<file path="config.mk">
export PLATFORM = ihp-sg13g2
export DESIGN_NAME = seg_scan
export DESIGN_NICKNAME = d
export VERILOG_FILES = /design/src/rtl/seg_pkg.sv /design/src/rtl/bcd_to_seg.sv /design/src/rtl/seg_scan.sv
export SDC_FILE = /design/constraint.sdc
export NUM_CORES = 1
export LEC_CHECK = 0
export BUFFER_PORTS_ARGS = -buffer_cell sg13g2_buf_2
export CORE_UTILIZATION = 58
export CTS_BUF_LIST = sg13g2_buf_2
export DETAILED_ROUTE_END_ITERATION = 7
export HOLD_SLACK_MARGIN = 0.06
export PLACE_DENSITY = 0.94
export SLEW_MARGIN = 20
export SYNTH_ARGS = -nofsm -noshare
export SYNTH_HDL_FRONTEND = slang
export SYNTH_SLANG_ARGS = --single-unit
</file>
<file path="constraint.sdc">
create_clock -name clk -period 2.4 [get_ports clk]
set_clock_uncertainty 0.15 [all_clocks]
set_input_delay 0.24 -clock clk [delete_from_list [all_inputs] [get_ports clk]]
set_output_delay 0.24 -clock clk [all_outputs]
set_load 0.05 [all_outputs]
</file>
<file path="src/rtl/seg_pkg.sv">
// Shared constants and types for the seven-segment scanner: segment codes,
// digit index type, scan phase and decimal-point placement.
package seg_pkg;

  localparam int NUM_DIGITS = 8;

  // Active-low segment codes, bit order {g,f,e,d,c,b,a}
  localparam logic [6:0] SEG_0     = 7'h40;
  localparam logic [6:0] SEG_1     = 7'h79;
  localparam logic [6:0] SEG_2     = 7'h24;
  localparam logic [6:0] SEG_3     = 7'h30;
  localparam logic [6:0] SEG_4     = 7'h19;
  localparam logic [6:0] SEG_5     = 7'h12;
  localparam logic [6:0] SEG_6     = 7'h02;
  localparam logic [6:0] SEG_7     = 7'h78;
  localparam logic [6:0] SEG_8     = 7'h00;
  localparam logic [6:0] SEG_9     = 7'h10;
  localparam logic [6:0] SEG_DASH  = 7'h3F;
  localparam logic [6:0] SEG_BLANK = 7'h7F;

  typedef logic [2:0] digit_t;

  typedef enum logic {
    PH_BLANK,
    PH_DRIVE
  } phase_t;

  // Digits whose decimal point is lit: S.ff, M.S and H.M separators
  localparam logic [7:0] DP_MASK = 8'b0101_0100;

endpackage

</file>
<file path="src/rtl/bcd_to_seg.sv">
// Combinational BCD nibble to active-low seven-segment decoder; any
// non-decimal nibble shows a dash.
module bcd_to_seg
  import seg_pkg::*;
(
  input  logic [3:0] bcd,
  output logic [6:0] seg
);

  always_comb begin
    seg = SEG_DASH;
    case (bcd)
      4'd0:    seg = SEG_0;
      4'd1:    seg = SEG_1;
      4'd2:    seg = SEG_2;
      4'd3:    seg = SEG_3;
      4'd4:    seg = SEG_4;
      4'd5:    seg = SEG_5;
      4'd6:    seg = SEG_6;
      4'd7:    seg = SEG_7;
      4'd8:    seg = SEG_8;
      4'd9:    seg = SEG_9;
      default: seg = SEG_DASH;
    endcase
  end

endmodule

</file>
<file path="src/rtl/seg_scan.sv">
// Eight-digit multiplexed seven-segment scanner showing HH MM SS.ff from a
// per-frame snapshot. Define SEG_LZB_EN to blank a leading zero in hour tens.
module seg_scan
  import seg_pkg::*;
#(
  parameter int SCAN_DIV  = 1000,
  parameter int BLANK_CYC = 2
) (
  input  logic        clk,
  input  logic        clr,
  input  logic [23:0] sec,
  input  logic [7:0]  min,
  input  logic [7:0]  hr,
  output logic [7:0]  an,
  output logic [6:0]  seg,
  output logic        dp,
  output logic        frame
);

  localparam logic [15:0] CNT_MAX  = 16'(SCAN_DIV - 1);
  localparam logic [15:0] CNT_BLNK = 16'(BLANK_CYC);

  logic [15:0] cnt;
  logic [15:0] cntNext;
  digit_t      d;
  digit_t      dNext;
  logic [31:0] snap;
  logic        load;
  logic        hideD7;
  logic        hideNow;
  phase_t      phaseNext;
  logic [3:0]  nibble;
  logic [6:0]  decoded;
  logic [6:0]  segNext;
  logic [7:0]  anNext;

`ifdef SEG_LZB_EN
  assign hideD7 = (snap[31:28] == 4'h0);
`else
  assign hideD7 = 1'b0;
`endif

  // Everything registered is derived from the state being entered, so the
  // outputs line up with cnt/d on the same edge.
  always_comb begin
    cntNext   = cnt + 16'd1;
    dNext     = d;
    load      = 1'b0;
    if (cnt == CNT_MAX) begin
      cntNext = 16'd0;
      dNext   = digit_t'(d + 3'd1);
      load    = (d == 3'd7);
    end
    phaseNext = (cntNext < CNT_BLNK) ? PH_BLANK : PH_DRIVE;
    hideNow   = (dNext == 3'd7) && hideD7;
    nibble    = snap[{dNext, 2'b00} +: 4];
    segNext   = hideNow ? SEG_BLANK : decoded;
    anNext    = 8'hFF;
    if (phaseNext == PH_DRIVE && !hideNow) begin
      anNext = ~(8'h01 << dNext);
    end
  end

  bcd_to_seg u_dec (
    .bcd (nibble),
    .seg (decoded)
  );

  always_ff @(posedge clk or posedge clr) begin
    if (clr) begin
      cnt   <= CNT_MAX;
      d     <= 3'd7;
      snap  <= 32'd0;
      an    <= 8'hFF;
      seg   <= SEG_BLANK;
      dp    <= 1'b1;
      frame <= 1'b0;
    end else begin
      cnt   <= cntNext;
      d     <= dNext;
      frame <= load;
      an    <= anNext;
      if (load) begin
        snap <= {hr, min, sec[23:8]};
      end
      if (cntNext == 16'd1) begin
        seg <= segNext;
        dp  <= ~DP_MASK[dNext];
      end
    end
  end

endmodule

</file>
---- Word level (Yosys, flattened, before mapping) ----
Memories as Yosys holds them, arrays and structs flattened. A register that Yosys moved wholly into a read port is not among the register bits.
Cells that the tools add are included.
operators by class
  $add $sub $neg .......................... 2
  order comparisons ....................... 2
  eq/ne operators ......................... 3
  shift operators ......................... 2
  mux-type cells .......................... 5
  bitwise logic cells ..................... 2
operator list
  cell                     count
  $shiftx A32 B6 Y4        1
  $add A16 B1 Y16 const B  1
  $eq A16 B1 Y1 const B    1
  $eq A16 B10 Y1 const B   1
  $lt A16 B2 Y1 const B    1
  $mux W16                 1
  $mux W8                  1
  $not A8 Y8               1
  $shl A1 B3 Y8 const A    1
  $lt A3 B4 Y1 const B     1
  $add A3 B1 Y3 const B    1
  $eq A3 B3 Y1 const B     1
  $mux W3                  1
  $mux W1                  2
  $not A1 Y1               1
storage, ports and cells
  flip-flop bits (word level) ............. 61
  ROM bits ................................ 120
  bits of input ports ..................... 42
  output and inout port bits .............. 17
  word-level logic and storage cells ...... 24
  memories kept ........................... 2
memory list
  memory            words  width  rd ports  clocked after memory_dff  wr ports  line              text
  (name not given)  16     7      1         1                         0         bcd_to_seg.sv:12  case (bcd)
  (name not given)  8      1      1         0                         0         seg_scan.sv:88    dp <= ~DP_MASK[dNext];

---- Longest topological paths before layout ----
  depth in word-level cells ............... 5
  gate-level depth with buffers ........... 12
  mapped depth without buffers ............ 9

---- Cells and area by module ----
A second synthesis with hierarchy kept.
unflattened totals
  cells, all modules ...................... 346
  area total of the unflattened synthesis .. 6,477.1 µm²
modules (own cells, without submodules)
  module      times used  cells each  area an instance (µm²)  seq. area each (µm²)
  seg_scan    1           322         6,224.9                 3,331.2
  bcd_to_seg  1           24          252.1                   0.0

---- Least setup slack after synthesis ----
Ideal clock, no wire load.
  path kind ............................... flip-flop to flip-flop
  start point ............................. register cnt[4]
  end point ............................... register seg[0]
  setup time .............................. 0.127 ns
  data arrival time ....................... 1.488 ns
  required time ........................... 2.123 ns
  setup slack ............................. 0.635 ns
  stages on the path, launching flop included .. 12
  path buffers ............................ 2
  period minus slack after synthesis ...... 1.765 ns
  cells stage by stage .................... dfrbpq_1 nor4_2 nand4_1 buf_2 nor3_2 nand2_1 a221oi_1 a21o_1 buf_2 nand3b_1 a21oi_1 o21ai_1
between the ends
  word-level cells in the longest chain between the ends .. 3
  elaborated cells between the ends (all ways) .. 6
  classes of those cells .................. 1 x add/sub; 2 x eq/ne; 1 x shift; 2 x mux
RTL lines
  item                                                       line                            text
  start: declaration                                         seg_scan.sv:23                  logic [15:0] cnt;
  start signal: assignment                                   seg_scan.sv:79                  cnt <= cntNext;
  $add A16 B1 Y16 / $eq A16 B10 Y1 (equally long branches)   seg_scan.sv:46, seg_scan.sv:49
  $mux W16 / $mux W3 (equally long branches)                 seg_scan.sv:49                  if (cnt == CNT_MAX) begin
  $eq A16 B1 Y1 / $shiftx A32 B6 Y4 (equally long branches)  seg_scan.sv:86, seg_scan.sv:56
  end: declaration                                           seg_scan.sv:15                  output logic [6:0] seg,
Several ways; a longest one is shown, not always the timed one.
A chain may end at the register's enable or synchronous reset.

---- Final worst setup path ----
  start point ............................. register cnt[11]
  end point ............................... register seg[1]
The elaborated chain is that of the path after synthesis.

==> results.md <==
Status:
- The flow ran to the end, but the final reports show violations.
- The checks that failed: fanout limit.

Timing:
- At the pin with the least slew margin, the transition time is 0.2719 ns.
- The final period demand of the worst path is 2.244 ns.
- The number of max-fanout violations in the final report came to 1.
- Static timing analysis puts the maximum clock frequency at 445.7 MHz.
- The final worst-path cycle share is 0.9349.
- The final hold violation count was 0.
- After routing, the total negative slack on setup checks comes to 0 ns.
- Once routing completed, OpenROAD measured the worst setup slack at 0.1561 ns.
- Setup repair after global routing left no endpoint under its margin.
- The number of pins exceeding their max-slew limit in the final report is 0.
- Setup violations remaining at the end of the flow were counted as 0.
- The worst slew margin relative to its limit is 0.8916.

Critical path:
- At the worst endpoint, the arrival time is 2.29 ns.
- The worst register-to-register path begins at cnt[11].
- For this run, the slowest stage of the critical path takes about 0.30 ns.
- The slowest stage cell on the critical path is sg13g2_and4_1.
- The setup slack of the worst register-to-register path is ~0.16 ns.
- The signal on the critical path passes through nor4_2 > and4_1 > buf_1 > nand3b_1 > a221oi_1 > a22oi_1 > nor2_2 > or2_1 > nand2b_1 > o21ai_1.
- At the worst endpoint, the required time is 2.45 ns.
- Measured in cells, the most critical reg-to-reg path has a length of 10.
- STA classifies the critical path startpoint as a register.
- The path type of the worst setup path is register to register.
- The endpoint identified for the worst register-to-register timing path is seg[1].
- The nature of the critical path endpoint is a register.
- Along the worst path, the maximum fanout reaches 8.

Synth:
- For this run, the register share of the synthesized area comes to 0.5085.
- The number of nets produced by synthesis is 411.
- In this run, synthesis produced a sequential element count of 68.
- The average size of a mapped cell is between 15 and 20 um^2.
- The count of unique library cells instantiated by Yosys is 33.
- The post-synthesis instance area is 6552 um^2.
- The cell count after synthesis came out at 369.
- The most frequently used flop master after synthesis is sg13g2_dfrbpq_1.
- The total number of yosys warnings is 1.

Power:
- The total power divided by cell area is 265.5 nW/um^2.
- The leakage power total is 242.4 nW.
- The maximum vdd ir drop is 0.001912 V.
- The sum of internal, switching and leakage power is 2.097 mW.

Floorplanning:
- During tapcell insertion the tool placed 0 well taps.
- The core region is 10780 um^2.
- The I/O pin total is 59.
- The number of core rows is 27.
- The area of the die is 19960 um^2.
- The die extent in y is between 100 and 150 um.
- The die is 141.3 um wide.
- The initial utilization of the core area, before any placement, comes to 0.6079.

Layout:
- The multi-input combinational cell area is 2914 um^2.
- The core occupancy in the finished layout is 0.7330.
- The number of filler cells placed in the layout is approximately 430.
- The area growth from synthesis to layout is 20.58%.
- The number of inserted diodes is 0.
- Once layout is complete, the cells apart from fillers number 502.
- Of the cells placed in the final design, the portion with a size suffix greater than 1 is 0.1653.
- The sequential cells in the finished layout cover a total of 3331 um^2.
- The number of nets in the layout is around 530.

Drt:
- The count of unresolved DRC violations after routing is 0.
- Dividing the detail-routed via count by the number of cells gives 6.598.
- The first-pass detailed-route iteration total is 5.
- The routed layout has between 3000 and 4000 vias.
- The wire length per cell is 26.89 um.
- The initial detailed-routing violation count is 327.
- Summed over all layers, the routed wires come to approximately 14000 um.
- In this run the remaining antenna-violating nets after routing total 0.

Worst hold path:
- The type of the tightest min-delay check is input pin to async pin.

Clock network:
- TritonCTS built the clock tree.
- The number of gates resized after CTS is 0.
- The total number of clock tree sinks is 68.
- The maximum buffer depth of the clock tree is 2.
- The tree is rooted in a sg13g2_buf_2.
- After clock tree synthesis, the clock-pin slew on the worst setup and hold paths is 0.07 ns.
- The number of H-tree branching levels is 4.
- The clock buffer count from CTS is 17.
- The clock latency on the worst-skew pair is about 0.33 ns.

Place:
- After legalization and detailed placement, the total HPWL measured around 9000 um.
- The placement-stage worst setup slack is around 0.17 ns.
- The final estimated routing congestion in global placement is 0.5174.
- The count of buffers added on input and output ports is 50.
- The number of cells after detailed placement is 436.

Global route:
- The total overflow left after global routing is 0.
- The initial antenna violation count is 0.
- The global-route wire length before repair is 21490 um.
- The via count of the first global-routing pass is 3197.
- Entering global routing, the biggest net connects 17 pins.
- In the global route stage, overall resource usage came out at 0.09652.

Flow run:
- The count of maximum capacitance violations is 0.
[where the power goes]
group | internal (mW) | switching, mW
clock | 0.153 | 0.271
sequential | 1.51 | 0.0152
combinational | 0.0799 | 0.0704
total | 1.74 | 0.357
[cell families after synthesis]
kind of cell | after synthesis | synth area share
compound gates | 69 | 0.1063
xor+xnor | 14 | 0.03102
buf+inv | 46 | 0.04680
flops | 68 | 0.5085
mux | 44 | 0.1219
simple gates | 128 | 0.1856
[what timing repair did]
action | 4_1_cts | 5_1_grt
endpoints found under the hold margin | 32 | 0
hold buffers | 32 | 0
setup buffers | 0 | 5
endpoints found under the setup margin | 0 | 6
[layout by cell type (no fill, tap or decap)]
cell                   n
sg13g2_a21o_1          7
sg13g2_a21oi_1        17
sg13g2_a221oi_1        6
sg13g2_a22oi_1         7
sg13g2_and2_1         10
sg13g2_and2_2          1
sg13g2_and3_1          3
sg13g2_and4_1          1
sg13g2_buf_1          38
sg13g2_buf_2          70
sg13g2_buf_4           1
sg13g2_dfrbpq_1       68
sg13g2_dlygate4sd3_1  32
sg13g2_inv_1          38
sg13g2_mux2_1         44
sg13g2_nand2_1        30
sg13g2_nand2_2         2
sg13g2_nand2b_1        5
sg13g2_nand3_1         7
sg13g2_nand3b_1        4
sg13g2_nand4_1         9
sg13g2_nor2_1         21
sg13g2_nor2_2          3
sg13g2_nor2b_1         4
sg13g2_nor3_1          7
sg13g2_nor3_2          5
sg13g2_nor4_1          5
sg13g2_nor4_2          1
sg13g2_o21ai_1        32
sg13g2_or2_1           3
sg13g2_or3_1           4
sg13g2_or4_1           3
sg13g2_xnor2_1        10
sg13g2_xor2_1          4
[final cells by class]
cell class                 instances  area share
inverter                          26     0.01791
sequential                        68      0.4217
timing repair buffer             124      0.1638
multi-input combinational        255      0.3689
clock inverter                    12    0.008268
clock buffer                      17     0.01952
[metrics by stage]
stage | hold slack (ns) | area, um^2
finish | 0.1198 | 7900
global route | 0.06816 | 7900
CTS | 0.09568 | 7856
detailed placement | 0.1321 | 7114
global placement | 0.1250 | 7114
floorplan | 0.1123 | 6552
[synthesized netlist by cell type, types with 9 or more instances]
master | instances | area share
sg13g2_o21ai_1 | 32 | 0.044
sg13g2_xnor2_1 | 10 | 0.022
sg13g2_and2_1 | 10 | 0.014
sg13g2_nand2_1 | 30 | 0.033
sg13g2_inv_1 | 26 | 0.022
sg13g2_nand4_1 | 9 | 0.015
sg13g2_buf_1 | 12 | 0.013
sg13g2_a21oi_1 | 17 | 0.024
sg13g2_nor2_1 | 21 | 0.023
sg13g2_mux2_1 | 44 | 0.12
sg13g2_dfrbpq_1 | 68 | 0.51
[per-layer routing]
layer | up-vias | wire, um | GRT usage
Metal1 | 1591 | - | -
Metal2 | 1501 | 7416 | 0.2733
Metal3 | 216 | 4962 | 0.1247
Metal4 | 4 | 1094 | 0.006996
Metal5 | - | 28 | 0
[registers in the layout (all words and copies together), names as in the netlist]
name	cells
an	8
cnt	16
d	3
dp	1
frame	1
seg	7
snap	32
[critical path, delay by kind of cell (launching register included)]
family	cells	cell delay (ns)
flops	1	0.25
simple gates	6	1.03
compound gates	3	0.49
buf+inv	1	0.20
[how the worst max path moves through the flow]
stage,start,to,cells past startpoint
after global placement,cnt[4],seg[5],11
after detailed placement,cnt[4],seg[5],10
final,cnt[11],seg[1],10
after CTS,cnt[11],seg[5],10
after floorplan,clr,an[0],1
after global routing,cnt[11],seg[1],11
(Power assumes the default switching activity.)
